[config.mk]
export PLATFORM = ihp-sg13g2
export DESIGN_NAME = axi_burst_write_master
export DESIGN_NICKNAME = d
export VERILOG_FILES = /design/src/rtl/axi_burst_write_master.sv
export SDC_FILE = /design/constraint.sdc
export NUM_CORES = 1
export LEC_CHECK = 0
export BUFFER_PORTS_ARGS = -buffer_cell sg13g2_buf_2
export CORE_MARGIN = 24
export CORE_UTILIZATION = 56
export CTS_CLUSTER_DIAMETER = 30
export DETAILED_ROUTE_END_ITERATION = 7
export PLACE_DENSITY = 0.89
export SLEW_MARGIN = 20
export SYNTH_ARGS = -nofsm -noshare
export SYNTH_HDL_FRONTEND = slang
export SYNTH_SLANG_ARGS = --single-unit
[constraint.sdc]
create_clock -name axi_clk -period 2.7 [get_ports axi_clk]
set_input_delay 0.135 -clock axi_clk [delete_from_list [all_inputs] [get_ports axi_clk]]
set_output_delay 0.135 -clock axi_clk [all_outputs]
set_load 0.05 [all_outputs]
[src/rtl/axi_burst_write_master.sv]
// AXI4 write-burst master: one command becomes one AW/W/B burst
// with generated data and byte-accurate strobes.
module axi_burst_write_master #(
  parameter int AXI_ADDR_WIDTH = 32,
  parameter int AXI_DATA_WIDTH = 32,
  parameter int AXI_ID_WIDTH   = 8,
  parameter int AXI_STRB_WIDTH = AXI_DATA_WIDTH / 8
) (
  input  logic                      axi_clk,
  input  logic                      axi_reset,
  input  logic                      cmd_valid,
  output logic                      cmd_ready,
  input  logic [AXI_ADDR_WIDTH-1:0] cmd_addr,
  input  logic [7:0]                cmd_len,
  input  logic [2:0]                cmd_size,
  input  logic [1:0]                cmd_burst,
  input  logic [AXI_ID_WIDTH-1:0]   cmd_id,
  input  logic [AXI_DATA_WIDTH-1:0] cmd_seed,
  output logic [AXI_ADDR_WIDTH-1:0] axi_aw_addr,
  output logic [1:0]                axi_aw_burst,
  output logic [2:0]                axi_aw_size,
  output logic [AXI_ID_WIDTH-1:0]   axi_aw_id,
  output logic [7:0]                axi_aw_len,
  output logic                      axi_aw_valid,
  input  logic                      axi_aw_ready,
  output logic [AXI_DATA_WIDTH-1:0] axi_w_data,
  output logic [AXI_STRB_WIDTH-1:0] axi_w_strb,
  output logic                      axi_w_last,
  output logic                      axi_w_valid,
  input  logic                      axi_w_ready,
  input  logic [1:0]                axi_b_resp,
  input  logic [AXI_ID_WIDTH-1:0]   axi_b_id,
  input  logic                      axi_b_valid,
  output logic                      axi_b_ready,
  output logic                      done_valid,
  output logic [1:0]                done_resp,
  output logic                      done_id_err,
  output logic                      done_cmd_err
);
  localparam int AW = AXI_ADDR_WIDTH;
  localparam int SW = $clog2(AXI_STRB_WIDTH);

  typedef enum logic [2:0] {IDLE, AWS, WS, RESP, DONE, ERR} state_t;
  state_t state, state_nxt;

  logic [AW-1:0] addr_q, beat_q, wmask_q;
  logic [7:0] len_q, cnt_q;
  logic [2:0] size_q;
  logic [1:0] burst_q, resp_q;
  logic [AXI_ID_WIDTH-1:0] id_q;
  logic [AXI_DATA_WIDTH-1:0] data_q;
  logic id_err_q;

  logic accept, w_hs, b_hs, last, legal;
  logic [31:0] span, end_off;
  logic [11:0] page_off;
  logic [AW-1:0] cmd_bmask, bmask, beat_nxt, lo_a, hi_a, lane_mask;
  logic [AXI_STRB_WIDTH-1:0] strb_c;

  assign accept = cmd_valid && cmd_ready;
  assign w_hs   = axi_w_valid && axi_w_ready;
  assign b_hs   = axi_b_valid && axi_b_ready;
  assign last   = cnt_q == len_q;

  // An INCR burst may not cross a 4 KB page.
  always_comb begin
    cmd_bmask = (AW'(1) << cmd_size) - AW'(1);
    page_off  = cmd_addr[11:0] & ~cmd_bmask[11:0];
    span      = (32'(cmd_len) + 32'd1) << cmd_size;
    end_off   = 32'(page_off) + span - 32'd1;
    legal     = 1'b1;
    if (32'(cmd_size) > 32'(SW)) legal = 1'b0;
    if (cmd_burst == 2'd3) legal = 1'b0;
    if (cmd_burst == 2'd2 &&
        !(cmd_len inside {8'd1, 8'd3, 8'd7, 8'd15}))
      legal = 1'b0;
    if (cmd_burst == 2'd2 && (cmd_addr & cmd_bmask) != '0)
      legal = 1'b0;
    if (cmd_burst == 2'd1 && end_off[31:12] != '0)
      legal = 1'b0;
  end

  always_ff @(posedge axi_clk) begin
    if (axi_reset) state <= IDLE;
    else           state <= state_nxt;
  end

  always_comb begin
    state_nxt = state;
    case (state)
      IDLE: if (accept) state_nxt = legal ? AWS : ERR;
      AWS:  if (axi_aw_ready) state_nxt = WS;
      WS:   if (axi_w_ready && last) state_nxt = RESP;
      RESP: if (axi_b_valid) state_nxt = DONE;
      DONE: state_nxt = IDLE;
      ERR:  state_nxt = IDLE;
      default: state_nxt = IDLE;
    endcase
  end

  always_comb begin
    cmd_ready    = 1'b0;
    axi_aw_valid = 1'b0;
    axi_w_valid  = 1'b0;
    axi_b_ready  = 1'b0;
    done_valid   = 1'b0;
    done_cmd_err = 1'b0;
    case (state)
      IDLE: cmd_ready = !axi_reset;
      AWS:  axi_aw_valid = 1'b1;
      WS:   axi_w_valid = 1'b1;
      RESP: axi_b_ready = 1'b1;
      DONE: done_valid = 1'b1;
      ERR: begin
        done_valid   = 1'b1;
        done_cmd_err = 1'b1;
      end
      default: ;
    endcase
  end

  // Next beat address and the byte lanes of the current beat.
  always_comb begin
    bmask    = (AW'(1) << size_q) - AW'(1);
    beat_nxt = beat_q;
    case (burst_q)
      2'd1: beat_nxt = (beat_q & ~bmask) + bmask + AW'(1);
      2'd2: beat_nxt = (beat_q & ~wmask_q) |
                       ((beat_q + bmask + AW'(1)) & wmask_q);
      default: beat_nxt = beat_q;
    endcase
    lane_mask = AW'(AXI_STRB_WIDTH - 1);
    lo_a = beat_q & lane_mask;
    hi_a = (beat_q & ~bmask & lane_mask) + bmask;
    for (int j = 0; j < AXI_STRB_WIDTH; j++)
      strb_c[j] = (AW'(j) >= lo_a) && (AW'(j) <= hi_a);
  end

  always_ff @(posedge axi_clk) begin
    if (axi_reset) begin
      addr_q   <= '0;
      beat_q   <= '0;
      wmask_q  <= '0;
      len_q    <= '0;
      cnt_q    <= '0;
      size_q   <= '0;
      burst_q  <= '0;
      id_q     <= '0;
      data_q   <= '0;
      resp_q   <= '0;
      id_err_q <= 1'b0;
    end else begin
      if (accept) begin
        addr_q  <= cmd_addr;
        beat_q  <= cmd_addr;
        wmask_q <= AW'(span) - AW'(1);
        len_q   <= cmd_len;
        cnt_q   <= '0;
        size_q  <= cmd_size;
        burst_q <= cmd_burst;
        id_q    <= cmd_id;
        data_q  <= cmd_seed;
      end
      if (w_hs) begin
        beat_q <= beat_nxt;
        data_q <= data_q + AXI_DATA_WIDTH'(1);
        cnt_q  <= cnt_q + 8'd1;
      end
      if (b_hs) begin
        resp_q   <= axi_b_resp;
        id_err_q <= axi_b_id != id_q;
      end
    end
  end

  assign axi_aw_addr  = addr_q;
  assign axi_aw_burst = burst_q;
  assign axi_aw_size  = size_q;
  assign axi_aw_id    = id_q;
  assign axi_aw_len   = len_q;
  assign axi_w_data   = data_q;
  assign axi_w_strb   = (state == WS) ? strb_c : '0;
  assign axi_w_last   = (state == WS) && last;
  assign done_resp    = (state == DONE) ? resp_q : 2'b00;
  assign done_id_err  = (state == DONE) && id_err_q;
endmodule

# Word-level counts from Yosys, hierarchy flattened
# Index checks and enable logic that the tools add are counted.
[word_totals] reg_bits=163 input_bits=101 elab_cells=114
[op_classes] n_addsub=13 order_cmp=8 eq_ne=21 shift=3 mux=26 bitwise=9 reduce_logical=22
[op_table] cell="$and A32 B32 Y32" n=4
[op_table] cell="$mux W32" n=4
[op_table] cell="$add A32 B1 Y32 const B" n=3
[op_table] cell="$add A32 B32 Y32" n=2
[op_table] cell="$le A2 B32 Y1 const A" n=2
[op_table] cell="$not A32 Y32" n=2
[op_table] cell="$pmux W32 S2" n=1
[op_table] cell="$shl A1 B3 Y32 const A" n=2
[op_table] cell="$sub A32 B1 Y32 const B" n=2
[op_table] cell="$sub A32 B2 Y32 const B" n=2
[op_table] cell="$add A12 B32 Y32" n=1
[op_table] cell="$add A2 B32 Y32" n=1
[op_table] cell="$le A1 B32 Y1 const A" n=1
[op_table] cell="$or A32 B32 Y32" n=1
[op_table] cell="$reduce_bool A32 Y1" n=1
[op_table] cell="$shl A9 B3 Y32" n=1
[op_table] cell="$reduce_bool A20 Y1" n=1
[op_table] cell="$mux W8" n=2
[op_table] cell="$mux W3" n=5
[op_table] cell="$and A12 B12 Y12" n=1
[op_table] cell="$logic_and A1 B1 Y1" n=12
[op_table] cell="$not A12 Y12" n=1
[op_table] cell="$pmux W3 S4" n=1
[op_table] cell="$mux W1" n=11
[op_table] cell="27 further kinds" n=38

# Depth between registers and ports, before layout
# Gate-level depths: netlist of the first run.
[depth] word_depth=12 depth_mapped=15 mapped_depth_nobuf=12

# Least setup slack after synthesis of the first run
# Ideal clock, no wire load.
[synth_path] path_type="register to register" start="reg data_q[0] (netlist: axi_w_data[0])" end="reg data_q[30] (netlist: axi_w_data[30])" arrival_time_ps=2089 path_slack_ps=488 path_stages_with_launch=16 n_path_buf=3 period_less_slack_ps=2212 path_cell_list="dfrbpq_1 -> and3_2 -> and4_1 -> and2_1 -> buf_1 -> nand4_1 -> buf_2 -> nor3_2 -> nor2b_2 -> and2_2 -> and3_2 -> buf_8 -> and2_1 -> o21ai_1 -> a221oi_1 -> nor2_1"
[synth_via] elab_chain_cells=2
[synth_rtl] element="from (decl)" line="51" rtl="logic [AXI_DATA_WIDTH-1:0] data_q;"
[synth_rtl] element="from (signal assigned)" line="162" rtl="data_q <= cmd_seed;"
[synth_rtl] element="from (signal assigned)" line="166" rtl="data_q <= data_q + AXI_DATA_WIDTH'(1);"
[synth_rtl] element="$add A32 B1 Y32" line="166"
[synth_rtl] element="$mux W32" line="164" rtl="if (w_hs) begin"
# No other way between the ends.
# A chain may end at the register's enable or synchronous reset.

# Final worst setup path of the first run
# Ends and elaborated chain as after synthesis.

==> impl_results.md, run 1 <==
* Post-synth top flop: dfrbpq_1
* Worst Hold Depth at 3
* Fmax at 0.438 GHz
* Clock share of power at 24.7%
* Final Critical Period at 2280 ps
* Sw Pwr at 1.64 mW
* Crit. End Element: register
* Pwr Total at 5.45 mW
* Die ar. at 40200 um2
* CTS Sinks at 103
* TritonRoute pass-1 iters at 4
* Tap cells at 0
* Yosys Warn Count at 1
* CP max FO at 6
* Netlist cell types at 40
* Fillers at 1065
* FF-to-FF setup slack at 420 ps
* Top cell type's share of synthesized area at 38.7%
* Drt first-iter violations at 697
* Slew @ Worst Pin at 320 ps
* Final setup viols at 0
* Top-Level Pins at 200
* Clk root buf: buf_8
* DPL Wire Length at 27.7 mm
* Total CTS buffers at 17
* Sequential cell area at 5050 um2
* Die height at 201 um
* Die X at 201 um
* Layout Area Growth over Synthesis at 26.4%
* Number of max-slew violations in the final report at 0
* Via count at 8007
* Area of the core at 22400 um2
* Setup CP Type: reg -> reg
* Final Wtd Congestion at 0.567
* Sequential cell area fraction in the yosys report at 38.7%
* Multi-input logic area at 7010 um2
* Fin. Hold Viols at 0
* Failing checks: max-fanout violations
* Postcts setup bufs at 0
* Vias per inst at 6.21
* Largest net degree at the start of global routing at 17
* Setup WS post-layout at 417 ps
* P per Cell Area at 331 nW/um2
* Placed cells at 1245
* Synthesized flop and latch total at 103
* Port buffer count at 199
* WP data required at 2880 ps
* Setup crit start kind: register
* Syn Inst Count at 940
* Routed wire length at 34.9 mm
* Combinational power share at 28.2%
* Remaining Overflow, GRT at 0
* Global-route wire length before repair at 51.2 mm
* DRT antenna net count at 0
* Switching Share at 30.1%
* Commonest non-fill, non-tap cells in the layout: buf_2, o21ai_1, dfrbpq_1, tiehi, nand2_1
* Worst IR drop on VDD at 10200 uV
* Run status: finished with violations
* Clk buf depth at 2
* Cell taking the most area after synthesis: dfrbpq_1
* Setup TNS at 0 ps
* Worst Reg-to-Reg Cells at 12
* Fraction of layout cells with a size suffix above 1 at 17.9%
* DRC Markers at 0
* Total Routing Usage GR at 11.1%
* Number of global-route vias before repair at 7404
* Slowest-stage cell, CP: nand4_1
* Htree depth at 4
* Dpl ws at 403 ps
* Max Cap Viol at 0
* Mapped Avg Cell Area at 13.9 um2
* Drt wl/cell at 27.0 um
* CP Cell Sequence: and3_2, and4_1, and2_1, nand4_1, nor3_2, nor2b_2, and2_2, and3_2, and2_1, o21ai_1, a221oi_1, nor2_1
* Final #Nets at 1383
* Post-layout util at 73.5%
* Initial Util at 58.1%
* Final Instance Count excl. Fillers at 1289
* Worst Hold Class: in -> reg
* Cell Area, Synth at 13000 um2
* CP max stage delay at 290 ps
* Max-fanout violation count at 1
* Reg clk slew, reported paths at 30 ps
* Antenna cells at 0
* Main area contributors after synthesis: dfrbpq_1, o21ai_1, a21oi_1, nand2_1, nand2b_1
* Worst-Skew Late Latency at 300 ps
* RSZ-0062 raised after global routing: false
* Max-Slew Margin vs Limit at 87.3%
* Most common cell after layout, fill and taps aside: buf_2
* Fin crit share at 84.6%
* Worst Clk Skew at 12.8 ps
* Num rows at 39
* Int Power at 3.81 mW
* CTS tree: built
* CP arrival at 2460 ps
* Lkg Pwr at 468 nW
* Initial antenna violation count at 0
* Sequential power share at 47.1%
-- registers in the layout, indices dropped and copies added (netlist names) --
signal / cells
axi_aw_addr: 32
axi_aw_burst: 2
axi_aw_id: 8
axi_aw_len: 8
axi_aw_size: 3
axi_w_data: 32
beat_q: 2
cnt_q: 8
id_err_q: 1
resp_q: 2
state: 3
wmask_q: 2
-- power by group through the flow --
stage,Combinational [mW],Sequential (mW),Clock (mW)
finish,1.54,2.57,1.35
global route,1.65,2.59,1.41
CTS,1.53,2.57,1.35
detailed placement,1.50,2.58,0
global placement,1.47,2.57,0
floorplan,0.705,2.89,0
-- final cells by class --
class                   count  area share, %
clock buffers              17           4.55
clock inverters             9          0.297
inverters                  27          0.903
multi-input cells         726           42.5
flip-flops and latches    103           30.6
tie cells                 103           4.54
repair buffers            304           16.6
-- kinds of logic after synthesis --
family / synth area share (%)
and+or+nand+nor: 30.1
AOI/OAI and AO/OA: 19.5
buffers and inverters: 7.46
DFF: 38.7
xor gates and xnor gates: 2.78
muxes: 1.39
other: 0.0557
-- cells in the mapped netlist, types with 2 or more instances --
cell type / n
o21ai_1: 122
dfrbpq_1: 103
nand2_1: 92
a21oi_1: 86
nor2_1: 68
nand2b_1: 60
buf_1: 59
and2_1: 34
a22oi_1: 30
nand3_1: 29
nor2b_1: 27
inv_1: 26
nand3b_1: 24
nand4_1: 21
nor3_1: 19
a221oi_1: 15
xnor2_1: 14
and3_1: 12
nor4_1: 12
buf_2: 11
xor2_1: 11
mux2_1: 10
a21o_1: 8
and4_1: 6
buf_4: 6
buf_8: 5
or3_1: 5
or2_1: 4
and3_2: 3
nand2_2: 3
or4_1: 3
buf_16: 2
nor2b_2: 2
nor4_2: 2
-- worst paths after layout --
| kind | startpoint | endpoint |
|---|---|---|
| setup / recovery | axi_w_data[0] | axi_w_data[30] |
| hold reg to reg | axi_aw_addr[8] | axi_aw_addr[8] |
| hold / removal | cmd_id[0] | axi_aw_id[0] |
| setup reg to reg | axi_w_data[0] | axi_w_data[30] |
-- stage by stage --
| stage | cell area [um2] | hold slack, ps |
|---|---|---|
| floorplan | 13800 | 231 |
| global placement | 15400 | 288 |
| detailed placement | 15400 | 292 |
| CTS | 16400 | 1.11 |
| global route | 16500 | 11.8 |
| finish | 16500 | 12.9 |
-- per-layer routing --
| metal | up-vias | routed length (um) | track usage [%] |
|---|---|---|---|
| Metal1 | 3945 | - | - |
| Metal2 | 3670 | 18200 | 29.9 |
| Metal3 | 385 | 14200 | 15.4 |
| Metal4 | 7 | 2530 | 0.945 |
| Metal5 | - | 16 | 0 |
-- repair_timing --
| item | 4_1_cts | 5_1_grt |
|---|---|---|
| endpoints found under the setup margin | 0 | 0 |
| resized for setup | 0 | 0 |
| hold endpoints to repair | 16 | 2 |
| hold buffers | 16 | 2 |
-- worst max-delay path: cells and delay by family (launching register included) --
family | cells | cell delay [ps]
AOI/OAI and AO/OA | 2 | 200
DFF | 1 | 220
and+or+nand+nor | 10 | 1740
No activity file was read; power rests on OpenSTA's default activity.
==> inputs of run 2 (changes only) <==
- clock period: 2.7 -> 2.3 ns (I/O delays scaled with it)
==> run 2 against run 1 <==
  * The run still ends with max-fanout violations unresolved
  * Setup slack got worse by 270 ps
  * Hold slack improved by 14 ps
  * Critical path type unchanged
  * Maximum frequency rose by 6.1%
  * Non-clock buffer count rose by 25
  * Flip-flop and latch count did not move
  * Critical endpoint unchanged
  * Cell count rose by 1.9%
==> impl_results.md, run 2 (synthesis gave the netlist of run 1 again) <==
* Fin. Hold Viols at 0 (unchanged)
* Htree depth at 4 (unchanged)
* Number of max-slew violations in the final report at 0 (unchanged)
* Fin crit share at 93.6% (was 84.6%)
* Worst Hold Class: in -> reg (unchanged)
* Initial Util at 58.1% (unchanged)
* Hold Startpoint: cmd_addr[10] (was cmd_id[0])
* Max-Slew Margin vs Limit at 86.8% (was 87.3%)
* Area of the core at 22400 um2 (unchanged)
* RSZ-0062 raised after global routing: false (unchanged)
* Placed cells at 1254 (was 1245)
* DRT antenna net count at 0 (unchanged)
* Final setup viols at 0 (unchanged)
* Top-Level Pins at 200 (unchanged)
* Max-fanout violation count at 1 (unchanged)
* Worst setup path startpoint: axi_w_data[1] (was axi_w_data[0])
* Final Instance Count excl. Fillers at 1314 (was 1289)
* Largest net degree at the start of global routing at 17 (unchanged)
* Fillers at 981 (was 1065)
* Setup crit start kind: register (unchanged)
* P per Cell Area at 383 nW/um2 (was 331 nW/um2)
* Clk buf depth at 2 (unchanged)
* TritonRoute pass-1 iters at 4 (unchanged)
* Final #Nets at 1408 (was 1383)
* Vias per inst at 6.24 (was 6.21)
* CTS tree: built (unchanged)
* Remaining Overflow, GRT at 0 (unchanged)
* Max Cap Viol at 0 (unchanged)
* Slew @ Worst Pin at 332 ps (was 320 ps)
* DRC Markers at 0 (unchanged)
* Routed wire length at 36.3 mm (was 34.9 mm)
* Die ar. at 40200 um2 (unchanged)
* Reg clk slew, reported paths at 30 ps (about the same)
* Total CTS buffers at 17 (unchanged)
* CP max FO at 6 (unchanged)
* CP arrival at 2330 ps (was 2460 ps)
* CTS Sinks at 103 (unchanged)
* Worst-Skew Late Latency at 300 ps (about the same)
* Layout Area Growth over Synthesis at 29.0% (was 26.4%)
* Final Critical Period at 2150 ps (was 2280 ps)
* RR Startpoint: axi_w_data[1] (was axi_w_data[0])
* Fraction of layout cells with a size suffix above 1 at 17.9% (about the same)
* Setup TNS at 0 ps (unchanged)
* Pwr Total at 6.44 mW (was 5.45 mW)
* Commonest non-fill, non-tap cells in the layout: buf_2, o21ai_1, dfrbpq_1, tiehi (was buf_2, o21ai_1, dfrbpq_1, tiehi, nand2_1)
* Global-route wire length before repair at 53.4 mm (was 51.2 mm)
* Total Routing Usage GR at 11.6% (was 11.1%)
* Port buffer count at 199 (unchanged)
* Die height at 201 um (unchanged)
* Drt wl/cell at 27.6 um (was 27.0 um)
* Final Wtd Congestion at 0.572 (was 0.567)
* Die X at 201 um (unchanged)
* Crit. End Element: register (unchanged)
* Lkg Pwr at 468 nW (about the same)
* DPL Wire Length at 28.0 mm (was 27.7 mm)
* Most common cell after layout, fill and taps aside: buf_2 (unchanged)
* Setup CP Type: reg -> reg (unchanged)
* Number of global-route vias before repair at 7672 (was 7404)
* Worst Clk Skew at 6.33 ps (was 12.8 ps)
* Run status: finished with violations (unchanged)
* Drt first-iter violations at 742 (was 697)
* Antenna cells at 0 (unchanged)
* Failing checks: max-fanout violations (unchanged)
* Fmax at 0.465 GHz (was 0.438 GHz)
* Initial antenna violation count at 0 (unchanged)
* Via count at 8194 (was 8007)
* Worst IR drop on VDD at 3920 uV (was 10200 uV)
* Num rows at 39 (unchanged)
* Post-CTS resize count at 0 (unchanged)
* WP data required at 2480 ps (was 2880 ps)
* Clk root buf: buf_8 (unchanged)
* Postcts setup bufs at 0 (unchanged)
* Tap cells at 0 (unchanged)
[run 2: area by class of cell]
| class | count | area [um2] | share of cell area (%) |
|---|---|---|---|
| clock buffer | 17 | 749 | 4.46 |
| clock inverter | 9 | 49.0 | 0.291 |
| inverter | 27 | 149 | 0.885 |
| multi-input combinational | 726 | 7010 | 41.7 |
| sequential | 103 | 5050 | 30.0 |
| tie | 103 | 748 | 4.45 |
| timing repair buffer | 329 | 3060 | 18.2 |
[run 2: worst max-delay path, cell delays in order, from the launching register on]
cell      delay, ps
dfrbpq_1        230
and3_2          190
and4_1          190
and2_1          190
nand4_1         190
nor3_2          170
nor2b_2         180
and2_2          150
and3_2          180
and2_1          120
o21ai_1          70
a221oi_1        130
nor2_1           50
[run 2: repair_timing]
action,CTS,global route
setup endpoints to repair,0,1
endpoints found under the hold margin,33,1
hold buffers,33,1
[run 2: power by group]
part | switching (mW) | internal, mW
clock | 0.527 | 1.05
combinational | 1.24 | 0.605
sequential | 0.183 | 2.84
[run 2: layer usage]
metal	track usage (%)	vias up	wire length [um]
Metal5	0	-	56
Metal4	0.889	7	2840
Metal3	16.2	472	14500
Metal2	31.1	3725	18900
Metal1	-	3990	-
[run 2: path summary, 6_finish.rpt]
path / endpoint / slack [ps] / cells past startpoint
setup / recovery: axi_w_data[30] / 150 / 12
hold / removal: axi_aw_addr[10] / 30 / 3
setup reg to reg: axi_w_data[30] / 150 / 12
hold reg to reg: axi_aw_addr[26] / 300 / 2
[run 2: metrics by stage]
stage                     cell area, um2  hold slack [ps]  setup WS (ps)  utilization [%]
after global routing               16800             22.8           15.0             75.0
after CTS                          16800             2.70            170             74.9
after floorplan                    13800              211           87.6                -
final                              16800             27.3            147             75.0
after global placement             15500              275            228             68.9
after detailed placement           15500              279            119             68.9
